**config.mk**
```make
export PLATFORM = asap7
export DESIGN_NAME = btb_predict_ctrl_flat
export DESIGN_NICKNAME = d
export VERILOG_FILES = /design/src/rtl/btb_predict_ctrl_if.sv /design/src/rtl/btb_predict_ctrl.sv /design/src/flat_wrapper.sv
export SDC_FILE = /design/constraint.sdc
export NUM_CORES = 1
export LEC_CHECK = 0
export BUFFER_PORTS_ARGS = -buffer_cell BUFx2_ASAP7_75t_R
export CAP_MARGIN = 20
export CORE_ASPECT_RATIO = 0.75
export CORE_MARGIN = 1.5
export CORE_UTILIZATION = 49
export CORNER = TC
export CTS_CLUSTER_SIZE = 12
export DETAILED_ROUTE_END_ITERATION = 12
export HOLD_SLACK_MARGIN = 6.0
export PLACE_DENSITY = 0.76
export SLEW_MARGIN = 20
export SYNTH_ARGS = -nofsm -noshare
export SYNTH_HDL_FRONTEND = slang
export SYNTH_SLANG_ARGS = --single-unit
```
**constraint.sdc**
```tcl
# times in ps, capacitances in fF
create_clock -name CLK -period 310 [get_ports CLK]
set_input_delay 15.5 -clock CLK [delete_from_list [all_inputs] [get_ports CLK]]
set_output_delay 15.5 -clock CLK [all_outputs]
set_load 2 [all_outputs]
```
**src/rtl/btb_predict_ctrl_if.sv**
```systemverilog
// Branch target buffer port bundle: one combinational read port, one write port.
// Frame layout is {valid, tag, target[31:0], ctr[1:0]}.
interface btb_predict_ctrl_if #(
  parameter int IDX_W = 4
);
  localparam int TAG_W = 30 - IDX_W;
  localparam int FRM_W = 1 + TAG_W + 32 + 2;

  logic [IDX_W-1:0] rsel;
  logic [IDX_W-1:0] wsel;
  logic             wen;
  logic [FRM_W-1:0] wdat;
  logic [FRM_W-1:0] rdat;
  logic             phit;

  modport tb (
    output rsel, wsel, wen, wdat, phit,
    input  rdat
  );

  modport btb (
    input  rsel, wsel, wen, wdat, phit,
    output rdat
  );
endinterface

```
**src/rtl/btb_predict_ctrl.sv**
```systemverilog
// Branch prediction controller: zero-latency BTB lookup for fetch, plus a small
// resolution queue drained by read-modify-write updates of the BTB frame.
module btb_predict_ctrl #(
  parameter int IDX_W  = 4,
  parameter int QDEPTH = 2
) (
  input  logic                CLK,
  input  logic                RST,
  btb_predict_ctrl_if.tb      btbif,
  input  logic [31:0]         fetch_pc,
  input  logic                fetch_en,
  output logic                pred_taken,
  output logic [31:0]         pred_target,
  output logic                stall_fetch,
  input  logic                res_valid,
  output logic                res_ready,
  input  logic [31:0]         res_pc,
  input  logic [31:0]         res_target,
  input  logic                res_taken
);
  localparam int TAG_W = 30 - IDX_W;
  localparam int FRM_W = 1 + TAG_W + 32 + 2;
  localparam int CNT_W = $clog2(QDEPTH + 1);
  localparam int PTR_W = (QDEPTH > 1) ? $clog2(QDEPTH) : 1;
  localparam logic [CNT_W-1:0] FULL = CNT_W'(QDEPTH);
  localparam logic [PTR_W-1:0] LAST = PTR_W'(QDEPTH - 1);

  typedef enum logic [1:0] {IDLE, RD, WR} state_t;

  state_t           state, state_nx;
  logic [CNT_W-1:0] count, count_nx;
  logic [PTR_W-1:0] wr_ptr, rd_ptr;
  logic [FRM_W-1:0] cap;
  logic [FRM_W-1:0] new_frame;
  logic [1:0]       new_ctr;

  // Queue payload keeps the word address only; byte offset bits never matter.
  logic [29:0]      q_pc  [QDEPTH];
  logic [31:0]      q_tgt [QDEPTH];
  logic             q_tkn [QDEPTH];

  logic [29:0]      head_pc;
  logic [31:0]      head_tgt;
  logic             head_tkn;
  logic             push, pop, stolen, fetch_hit, cap_hit;
  logic             unused_bits;

  assign unused_bits = ^{fetch_pc[1:0], res_pc[1:0]};

  assign head_pc   = q_pc[rd_ptr];
  assign head_tgt  = q_tgt[rd_ptr];
  assign head_tkn  = q_tkn[rd_ptr];

  assign res_ready   = (count < FULL);
  assign push        = res_valid && res_ready;
  assign pop         = (state == WR);
  assign stall_fetch = (state == RD) && (count == FULL);
  assign stolen      = (state == RD) && (!fetch_en || count == FULL);

  always_comb begin
    count_nx = count;
    if (push && !pop)
      count_nx = count + CNT_W'(1);
    else if (pop && !push)
      count_nx = count - CNT_W'(1);
  end

  // Fetch lookup; suppressed whenever the update path owns the read port.
  assign btbif.rsel  = stolen ? head_pc[IDX_W-1:0] : fetch_pc[IDX_W+1:2];
  assign fetch_hit   = btbif.rdat[FRM_W-1] &&
                       (btbif.rdat[FRM_W-2 -: TAG_W] == fetch_pc[31:IDX_W+2]);
  assign pred_taken  = !stolen && fetch_hit && btbif.rdat[1];
  assign pred_target = btbif.rdat[33:2];
  assign btbif.phit  = !stolen && fetch_hit && fetch_en;

  assign cap_hit = cap[FRM_W-1] && (cap[FRM_W-2 -: TAG_W] == head_pc[29:IDX_W]);

  always_comb begin
    new_ctr = cap[1:0];
    if (head_tkn)
      new_ctr = (cap[1:0] == 2'b11) ? 2'b11 : cap[1:0] + 2'd1;
    else
      new_ctr = (cap[1:0] == 2'b00) ? 2'b00 : cap[1:0] - 2'd1;
    if (cap_hit)
      new_frame = {1'b1, cap[FRM_W-2 -: TAG_W], head_tkn ? head_tgt : cap[33:2], new_ctr};
    else
      new_frame = {1'b1, head_pc[29:IDX_W], head_tgt, 2'b10};
  end

  always_comb begin
    state_nx   = state;
    btbif.wen  = 1'b0;
    btbif.wsel = head_pc[IDX_W-1:0];
    btbif.wdat = new_frame;
    case (state)
      IDLE: if (count != '0) state_nx = RD;
      RD:   if (stolen) state_nx = WR;
      WR: begin
        // A not-taken miss is dropped without allocating an entry.
        btbif.wen = cap_hit || head_tkn;
        state_nx  = (count_nx != '0) ? RD : IDLE;
      end
      default: state_nx = IDLE;
    endcase
  end

  always_ff @(posedge CLK) begin
    if (RST) begin
      state  <= IDLE;
      count  <= '0;
      wr_ptr <= '0;
      rd_ptr <= '0;
      cap    <= '0;
    end else begin
      state <= state_nx;
      count <= count_nx;
      if (push) wr_ptr <= (wr_ptr == LAST) ? '0 : wr_ptr + PTR_W'(1);
      if (pop)  rd_ptr <= (rd_ptr == LAST) ? '0 : rd_ptr + PTR_W'(1);
      if (stolen) cap <= btbif.rdat;
    end
  end

  always_ff @(posedge CLK) begin
    if (push) begin
      q_pc[wr_ptr]  <= res_pc[31:2];
      q_tgt[wr_ptr] <= res_target;
      q_tkn[wr_ptr] <= res_taken;
    end
  end
endmodule
```
**src/flat_wrapper.sv**
```systemverilog
// flat-port wrapper written by rule: the top's interface ports become plain ports
module btb_predict_ctrl_flat 
#(
  parameter int IDX_W  = 4,
  parameter int QDEPTH = 2
)
  (CLK, RST, fetch_pc, fetch_en, pred_taken, pred_target, stall_fetch, res_valid, res_ready, res_pc, res_target, res_taken, btbif_rsel, btbif_wsel, btbif_wen, btbif_wdat, btbif_phit, btbif_rdat);
  btb_predict_ctrl_if #(.IDX_W(IDX_W)) btbif_i ();
  input  logic CLK;
  input  logic RST;
  input  logic [31:0] fetch_pc;
  input  logic fetch_en;
  output logic pred_taken;
  output logic [31:0] pred_target;
  output logic stall_fetch;
  input  logic res_valid;
  output logic res_ready;
  input  logic [31:0] res_pc;
  input  logic [31:0] res_target;
  input  logic res_taken;
  output wire logic [$bits(btbif_i.rsel)-1:0] btbif_rsel;
  output wire logic [$bits(btbif_i.wsel)-1:0] btbif_wsel;
  output wire logic [$bits(btbif_i.wen)-1:0] btbif_wen;
  output wire logic [$bits(btbif_i.wdat)-1:0] btbif_wdat;
  output wire logic [$bits(btbif_i.phit)-1:0] btbif_phit;
  input wire logic [$bits(btbif_i.rdat)-1:0] btbif_rdat;
  assign btbif_rsel = btbif_i.rsel;
  assign btbif_wsel = btbif_i.wsel;
  assign btbif_wen = btbif_i.wen;
  assign btbif_wdat = btbif_i.wdat;
  assign btbif_phit = btbif_i.phit;
  assign btbif_i.rdat = btbif_rdat;
  btb_predict_ctrl #(.IDX_W(IDX_W), .QDEPTH(QDEPTH)) u_core (.CLK(CLK), .RST(RST), .btbif(btbif_i), .fetch_pc(fetch_pc), .fetch_en(fetch_en), .pred_taken(pred_taken), .pred_target(pred_target), .stall_fetch(stall_fetch), .res_valid(res_valid), .res_ready(res_ready), .res_pc(res_pc), .res_target(res_target), .res_taken(res_taken));
endmodule
```
Word-level counts from Yosys, hierarchy flattened
Memories as Yosys holds them, arrays and structs flattened. A register that Yosys moved wholly into a read port is not among the register bits.
Cells that the tools add are included.
W data, S select, Z words.

storage, ports and cells
  register bits = 67
  bits in writable memories = 126
  input port bits = 162
  output and inout port bits = 106
  logic and storage cells = 67
  memories kept = 3

memory list
  memory        words  bits a word  read ports  clocked after memory_dff  write ports  RTL line                text
  u_core.q_tgt  2      32           1           1                         1            btb_predict_ctrl.sv:39  logic [31:0] q_tgt [QDEPTH];
  u_core.q_pc   2      30           1           1                         1            btb_predict_ctrl.sv:38  logic [29:0] q_pc [QDEPTH];
  u_core.q_tkn  2      1            1           1                         1            btb_predict_ctrl.sv:40  logic q_tkn [QDEPTH];

operators by class
  add/subtract/negate cells = 6
  magnitude comparators = 1
  equality and inequality tests = 8
  muxes and demuxes = 23
  reduce and logical (&&, ||, !) cells = 21

operators with widths
  operator               count
  $mux W60               1
  $eq A26 B26 Y1         2
  $mux W32               1
  $mux W2                7
  $mux W1                12
  $logic_and A1 B1 Y1    10
  $eq A2 B2 Y1 const B   3
  $pmux W2 S3            1
  $add A2 B1 Y2 const B  2
  $logic_not A1 Y1       4
  $logic_not A2 Y1       2
  $mux W4                1
  $ne A2 B1 Y1 const B   2
  $reduce_bool A2 Y1     2
  $sub A2 B1 Y2 const B  2
  $add A1 B1 Y1 const B  2
  $eq A2 B1 Y1 const B   1
  $logic_or A1 B1 Y1     2
  $lt A2 B2 Y1 const B   1
  $reduce_and A2 Y1      1

Depth between registers and ports, before layout
Gate-level depths: netlist of run 1.

  word-level depth = 9
  mapped depth = 10
  depth with buffers taken out = 7

Worst setup path after synthesis of run 1
No wires, ideal clock.

  path type = flip-flop to output port
  from = register with a tool-made name
  to = output port btbif_wdat[10]
  data arrival time = 336.6 ps
  data required time = 294.5 ps
  path slack = -42.1 ps
  stages on the path, launching flop included = 11
  buffers on the path = 3
  cells stage by stage = DFFHQNx1 BUFx12f BUFx12f AND2x4 AOI21x1 OA21x2 AND5x2 AND4x2 BUFx3 AND4x1 AO21x2

RTL lines
  item              RTL line            text
  end: declaration  flat_wrapper.sv:24  output wire logic [$bits(btbif_i.wdat)-1:0] btbif_wdat;

==> metrics.md, run 1 <==
| Metric | Value |
|---|---|
| Clk slew on worst S/H paths | 20 ps |
| Worst-path fanout max | 19 |
| FILL cells | 1136 |
| Crit path largest cell delay | 70 ps |
| Mapped Cells | 1041 |
| Chip height | 17.5 um |
| CTS sink cnt | 194 |
| Pwr dens | 18600 nW/um^2 |
| Htree depth | 4 |
| RSZ-0062 raised after global routing | yes |
| Row cnt | 53 |
| Comb pwr share | 47.2% |
| Main synth FF type | DFFHQNx1 |
| Vias per inst | 6.76 |
| Worst IR Drop VDD | 6.76 mV |
| Slew @ Worst Pin | 116 ps |
| Slew headroom | 63.7% |
| Nets@finish | 1954 |
| Psw | 1.23 mW |
| Diodes inserted | 0 |
| Run status | finished with violations |
| CTS tree | built |
| Critical path type | reg -> out |
| Max Cap Violations | 0 |
| Vias | 12915 |
| Clock skew | 5.63 ps |
| Area of the core | 277 um^2 |
| Final worst path period share | 156% |
| HP Class | in -> reg |
| Placed Instance Area | 161 um^2 |
| # setup viols final | 46 |
| Worst Setup Start Kind | flip-flop |
| Initial Utilization | 49.7% |
| Switching part of the total | 32.3% |
| Commonest non-fill, non-tap cells in the layout | BUFx2 (671), DFFHQNx1 (193), AO21x1 (136) |
| GPL Wtd Cong | 0.577 |
| CTS Buf Count | 17 |
| Buffers on Ports | 262 |
| Commonest non-fill, non-tap cell in the layout | BUFx2 |
| Post-route cell area | 206 um^2 |
| First-pass GRT wire length | 5860 um |
| Later-pin clock latency in the skew report | 86 ps |
| Clk network pwr share | 15.7% |
| Failing checks | negative setup slack |
| Number of synthesized register bits | 194 |
| Hpwl dp | 2710 um |
| Residual DRC | 0 |
| Die Wd | 22.3 um |
| Die area | 391 um^2 |
| Sequential share of power | 37.1% |
| Wire length per cell | 2.24 um |
| Post-synthesis sequential area ratio | 41.1% |
| Synthesis-to-layout area growth | 49.8% |
| Unique masters post-synth | 38 |
| Largest net degree at the start of global routing | 35 |
| Critical Path End Type | output pin |
| GRT Total Usage | 11.6% |
| Worst Hold Slack | 13.8 ps |
| Final worst slack | -174 ps |
| Starting DRT DRC Count | 206 |
| Critical Path RT | 295 ps |
| Syn avg cell area | 0.132 um^2 |
| Yosys warns | 1 |
| Critical path cell sequence | BUFx12f -> AND2x4 -> AO21x1 -> XNOR2x2 -> AND5x2 -> AND4x2 -> BUFx6f -> AND4x1 -> AO21x2 -> BUFx6f |
| Hold Violations, Final | 0 |
| Crit-path most repeated cell | BUFx6f |
| Post-Route WL | 4290 um |
| Ys async rst share | 0% |
| Remaining antenna violation count | 0 |
| Fraction of layout cells with a size suffix above 1 | 62.9% |
| CTS max path bufs | 2 |
| Max-slew violation count | 0 |
| Clock root cell | BUFx4 |
| Int Power | 2.59 mW |
| Io pins | 268 |
| Slowest-stage cell, CP | DFFHQNx2 |
| Crit path DAT | 468 ps |
| Max Clock Freq | 2070 MHz |
| DRT Pass-1 Iters | 6 |
| Post-Syn Area | 138 um^2 |
| Gr ovfl total | 0 |
| Vias in the first global route | 11228 |
| Lkg Pwr | 194 nW |
| Tmin final | 484 ps |
| Post-Syn Nets | 1203 |
| Total power | 3.83 mW |
-- cells in the mapped netlist (all sizes together), types with 2 or more instances --
library cell / number / area [um^2]
OR4: 7 / 0.714
OA21: 5 / 0.510
AOI21: 63 / 7.35
AND2: 76 / 7.00
INV: 56 / 2.52
AND3: 3 / 0.379
OR2: 35 / 3.06
AO22: 3 / 0.394
AOI22: 2 / 0.292
AND4: 39 / 4.01
OA211: 62 / 7.23
XOR2: 31 / 5.00
AO221: 3 / 0.437
MAJ: 2 / 0.262
DFFHQN: 194 / 56.6
AO21: 168 / 15.1
NAND2: 31 / 2.71
OAI22: 3 / 0.437
AND5: 2 / 0.583
NOR2: 132 / 11.5
XNOR2: 9 / 1.44
BUF: 107 / 8.89
OAI21: 3 / 0.350
-- critical path, delay by kind of cell, from the launching register on --
family	cells	cell delay, ps
buf+inv	3	76
simple gates	4	150
xor+xnor	1	30
flops	1	70
compound gates	2	45
-- path summary, 6_finish.rpt --
kind                                              startpoint                           end  slack, ps  cells past startpoint
worst max register to register  u_core.state[0]$_SDFFE_PP0P_   u_core.cap[43]$_SDFFE_PP0P_         19                      8
worst min register to register  u_core.q_tgt[0][4]$_DFFE_PP_  u_core.q_tgt[0][4]$_DFFE_PP_         71                      2
worst min-delay path                          btbif_rdat[41]   u_core.cap[41]$_SDFFE_PP0P_         14                      5
worst max-delay path                               flip-flop                btbif_wdat[25]       -174                     10
-- what timing repair did --
item / 4_1_cts / 5_1_grt
setup buffers: 6 / 5
setup endpoints to repair: 48 / 69
endpoints found under the hold margin: 193 / 77
pin swaps: 7 / 16
gates resized for setup: 73 / 54
cloned: 1 / 3
hold buffers: 289 / 171
-- kinds of logic after synthesis --
family          after synthesis  share of synthesized area [%]
simple gates                328                           22.2
compound gates              313                           23.5
flops                       194                           41.1
buf+inv                     163                           8.30
xor+xnor                     40                           4.68
fa+ha+maj                     2                          0.191
other cells                   1                         0.0318
-- flip-flops by register name, indices dropped and copies added, names as in the netlist, named ones only --
register	flops
u_core.rd_ptr	1
u_core.state	2
u_core.q_tkn	2
u_core.q_tgt	64
u_core.count	2
u_core.q_pc	60
u_core.wr_ptr	1
u_core.cap	61
-- area by class of cell --
type	count	area, um^2	share of cell area (%)
Multi-Input combinational cell	683	70.0	34.0
Timing Repair Buffer	838	67.9	33.0
Sequential cell	194	56.6	27.4
Clock buffer	21	4.24	2.06
Tap cell	106	3.09	1.50
Inverter	56	2.65	1.29
Clock inverter	11	1.52	0.735
Timing Repair inverter	1	0.0875	0.0424
Tie cell	1	0.0437	0.0212
-- stage by stage --
stage / TNS, ps / std cells / utilization, % / worst slack, ps
detailed placement: -2570 / 1404 / 58.2 / -76.5
floorplan: -1241 / 1041 / - / -38.7
global route: -6881 / 1911 / 74.5 / -189
global placement: -2424 / 1404 / 58.2 / -71.3
CTS: -5972 / 1732 / 69.1 / -168
finish: -6137 / 1911 / 74.5 / -174
-- metal layers --
metal | up-vias | wire length (um) | share of wire, % | GRT usage (%)
M7 | - | 0 | 0 | 0
M6 | 0 | 0 | 0 | 0
M5 | 0 | 205 | 4.8 | 3.60
M4 | 204 | 555 | 13 | 4.83
M3 | 1026 | 2040 | 47 | 21.6
M2 | 6719 | 1490 | 35 | 26.8
M1 | 4966 | - | - | -
-- power groups by stage --
stage / combinational [mW] / clock [mW] / sequential, mW
6_report: 1.80 / 0.601 / 1.42
5_1_grt: 1.87 / 0.621 / 1.43
4_1_cts: 1.67 / 0.600 / 1.42
3_5_place_dp: 1.45 / 0 / 1.44
3_3_place_gp: 1.44 / 0 / 1.44
2_1_floorplan: 1.05 / 0 / 1.43
Note: power is estimated with default switching activity, not from simulation.
==> run 2, diff against run 1 <==
ABC_AREA = 1   (was unset)
CORE_UTILIZATION = 51   (was 49)
HOLD_SLACK_MARGIN = unset   (was 6.0)
PLACE_DENSITY = 0.77   (was 0.76)
==> run 2 against run 1 <==
The flow still finishes with violations (negative setup slack). Clock skew rose by 0.65 ps. Sequential share of layout area fell by 4.8 points. Setup slack got worse by 10 ps. Via count rose by 24%. Combinational power fell by 15%. Largest cell class unchanged.
==> metrics.md, run 2 <==
| Metric | Value |
|---|---|
| Run status | finished with violations |
| Failing checks | negative setup slack |
| Synth top area share | 33.6% (-7.5 points) |
| Final worst path period share | 159% (+3.3 points) |
| Synth area leaders | DFFHQNx1 (34%), OA21x2 (13%), NOR2x1 (10%) |
| Lkg Pwr | 240 nW (+24%) |
| GRT Total Usage | 12.3% (+0.67 points) |
| Commonest non-fill, non-tap cells in the layout | BUFx2 (697), OA21x2 (221), DFFHQNx1 (193) |
| Biggest register | u_core.q_tgt |
| Gr ovfl total | 0 (unchanged) |
| Post-Route WL | 5140 um (+20%) |
| Diodes inserted | 0 (unchanged) |
| Commonest cells post-synth | OA21x2 (221), DFFHQNx1 (194), NOR2x1 (194), NAND2x1 (168), INVx1 (163) |
| Critical path type | reg -> out |
| Critical Path RT | 295 ps (about the same) |
| Critical path cell sequence | BUFx12f -> BUFx12f -> BUFx6f -> NOR2x1 -> OAI21x1 -> NAND2x1 -> NOR2x1 -> NAND2x1 -> NOR3x1 -> BUFx10 -> NAND2x2 -> NOR2x1 -> BUFx2 |
| Worst IR Drop VDD | 6.94 mV (+2.6%) |
| Mapped Cells | 1422 (+37%) |
| Syn avg cell area | 0.118 um^2 (-11%) |
| Later-pin clock latency in the skew report | 89 ps (+2 ps) |
| CTS max path bufs | 2 (unchanged) |
| Max reg flops | 64 (unchanged) |
| Max-slew violation count | 0 (unchanged) |
| Residual DRC | 0 (unchanged) |
| Main synth FF type | DFFHQNx1 |
| Total power | 3.44 mW (-10%) |
| Sequential share of power | 33.7% (-3.4 points) |
| Cell taking the most area after synthesis | DFFHQNx1 |
| Htree depth | 4 (unchanged) |
| Synthesis-to-layout area growth | 48.5% |
| Worst-path fanout max | 17 (-2) |
| Biggest regs | u_core.q_tgt: 64 flops, u_core.cap: 61 flops, u_core.q_pc: 60 flops |
| DRT Pass-1 Iters | 4 (-2) |
| Nets@finish | 2424 (+24%) |
| Largest family of logic cells by synthesized area | simple AND/OR/NAND/NOR gates |
| Initial Utilization | 52.2% (+2.4 points) |
| Clk network pwr share | 21.9% (+6.2 points) |
| Critical Path End Type | output pin |
| Post-synthesis sequential area ratio | 33.6% (-7.5 points) |
| Psw | 1.15 mW (-7.2%) |
| # setup viols final | 69 (+50%) |
| First-pass GRT wire length | 7180 um (+23%) |
| Commonest non-fill, non-tap cell in the layout | BUFx2 |
| Max Cap Violations | 0 (unchanged) |
| Comb pwr share | 44.4% (-2.8 points) |
| Switching part of the total | 33.3% (+1.0 points) |
| Row cnt | 57 (+7.5%) |
| Hpwl dp | 3060 um (+13%) |
| M2 wire length | 1640 um (+10%) |
| Chip height | 18.7 um (+6.9%) |
| Clock root cell | BUFx4 |
| Clk slew on worst S/H paths | 21 ps (+2 ps) |
| Post-Syn Area | 168 um^2 (+22%) |
| Worst Setup Start Kind | flip-flop |
| Max Clock Freq | 2020 MHz (-2.1%) |
| Cell with the most instances after synthesis | OA21x2 |
| Unique masters post-synth | 31 (-18%) |
| Vias per inst | 6.69 (-1.0%) |
| Remaining antenna violation count | 0 (unchanged) |
| RSZ-0062 raised after global routing | yes |
| CTS tree | built |
| Die area | 449 um^2 (+15%) |
| Complex-gate fraction of the synthesized area | 27.1% (+3.7 points) |
| Clock skew | 6.28 ps (+0.652 ps) |
| Crit path DAT | 478 ps (+10 ps) |
| Buffers on Ports | 262 (unchanged) |
| M3 wire len | 2590 um (+27%) |
| Hold Violations, Final | 0 (unchanged) |
| Vias in the first global route | 14537 (+29%) |
| Final worst slack | -184 ps (-10.4 ps) |
| Synthesized-area fraction occupied by xor and xnor cells | 0.954% (-3.7 points) |
| Post-route cell area | 250 um^2 (+21%) |
| Slowest-stage cell, CP | DFFHQNx3 |
| HP Class | in -> reg |
| Final Util | 77.5% (+2.9 points) |
| Io pins | 268 (unchanged) |
| Pre-CTS setup slack | -73.0 ps (+3.52 ps) |
| Die Wd | 24.0 um (+7.2%) |
| Int Power | 2.30 mW (-11%) |
| Crit-path most repeated cell | NOR2x1 |
| Slew @ Worst Pin | 144 ps (+27.8 ps) |
| Setup TNS | -7274 ps (-1136 ps) |
| Yosys warns | 1 (unchanged) |
| Simple-gate portion of the synthesized area | 27.7% (+5.4 points) |
| CTS Buf Count | 17 (unchanged) |
| Pwr dens | 13800 nW/um^2 (-26%) |
| GPL Wtd Cong | 0.594 (+2.9%) |
| Post-Syn Nets | 1584 (+32%) |
| CP bufs+invs | 5 (+2) |
| Area of the core | 322 um^2 (+17%) |
| Placed Instance Area | 195 um^2 (+21%) |
| Ys async rst share | 0% (unchanged) |
| CTS sink cnt | 194 (unchanged) |
| Fraction of layout cells with a size suffix above 1 | 58.0% (-4.9 points) |
| Vias | 15982 (+24%) |
| Critical path's top delay family | simple AND/OR/NAND/NOR gates |
| Crit path largest cell delay | 79 ps (+9 ps) |
| Slew headroom | 55.0% (-8.7 points) |
| Tmin final | 494 ps (+10.4 ps) |
| Number of synthesized register bits | 194 (unchanged) |
| M4 wire length | 607 um (+9.4%) |
| Starting DRT DRC Count | 282 (+37%) |
| Largest net degree at the start of global routing | 65 (+86%) |
| Adder-cell share of the synthesized area | 0.0780% (-0.11 points) |
| Wire length per cell | 2.15 um (-4.2%) |
| FILL cells | 1286 (+13%) |
[run 2: cells by family after synthesis]
kind of cell	count (synthesis)
DFF	194
other	1
and+or+nand+nor	491
buffers and inverters	284
AOI/OAI and AO/OA	441
xor gates and xnor gates	10
adders and majority gates	1
[run 2: cell type report]
cell class                      instances  area (um^2)  area share, %
Clock buffer                           23         5.99           2.40
Clock inverter                          9         2.03          0.811
Inverter                              164         7.41           2.96
Multi-Input combinational cell        943         95.9           38.4
Sequential cell                       194         56.6           22.7
Tap cell                              114         3.32           1.33
Tie cell                                1       0.0437         0.0175
Timing Repair Buffer                  941         78.5           31.4
[run 2: layer usage]
| metal | GRT usage [%] | vias to the layer above | share of wire (%) |
|---|---|---|---|
| M5 | 4.72 | 0 | 5.8 |
| M4 | 3.38 | 262 | 12 |
| M3 | 25.3 | 1266 | 50 |
| M6 | 0 | 0 | 0 |
| M1 | - | 6198 | - |
| M7 | 0 | - | 0 |
| M2 | 26.3 | 8256 | 32 |
[run 2: power groups by stage]
stage / Clock, mW / Combinational (mW) / Sequential (mW)
6_report: 0.754 / 1.53 / 1.16
3_5_place_dp: 0 / 1.23 / 1.18
3_3_place_gp: 0 / 1.22 / 1.18
5_1_grt: 0.776 / 1.59 / 1.17
2_1_floorplan: 0 / 0.937 / 1.17
4_1_cts: 0.749 / 1.41 / 1.16
[run 2: final timing paths]
path / startpoint / slack [ps] / endpoint / depth (start not counted)
max: flip-flop / -184 / btbif_wdat[0] / 13
max reg2reg: u_core.count[1]$_SDFF_PP0_ / 17 / u_core.q_pc[1][5]$_DFFE_PP_ / 6
min: res_target[13] / 6 / u_core.q_tgt[1][13]$_DFFE_PP_ / 5
min reg2reg: u_core.rd_ptr$_SDFFE_PP0P_ / 65 / flip-flop / 2
[run 2: through the flow]
step,hold slack (ps),instances
floorplan,12.8,1422
global placement,41.8,1823
detailed placement,42.2,1823
CTS,-37.1,2254
global route,-0.662,2389
finish,6.16,2389
[run 2: timing repair]
item,4_1_cts,5_1_grt
endpoints found under the setup margin,69,71
setup buffers,19,14
pin swaps,11,15
gates resized for setup,98,84
hold endpoints to repair,192,52
cloned,4,1
hold buffers,377,121
[run 2: worst min-delay path, delay by kind of cell]
family          cells  cell delay [ps]
buf+inv             4               70
compound gates      1               23
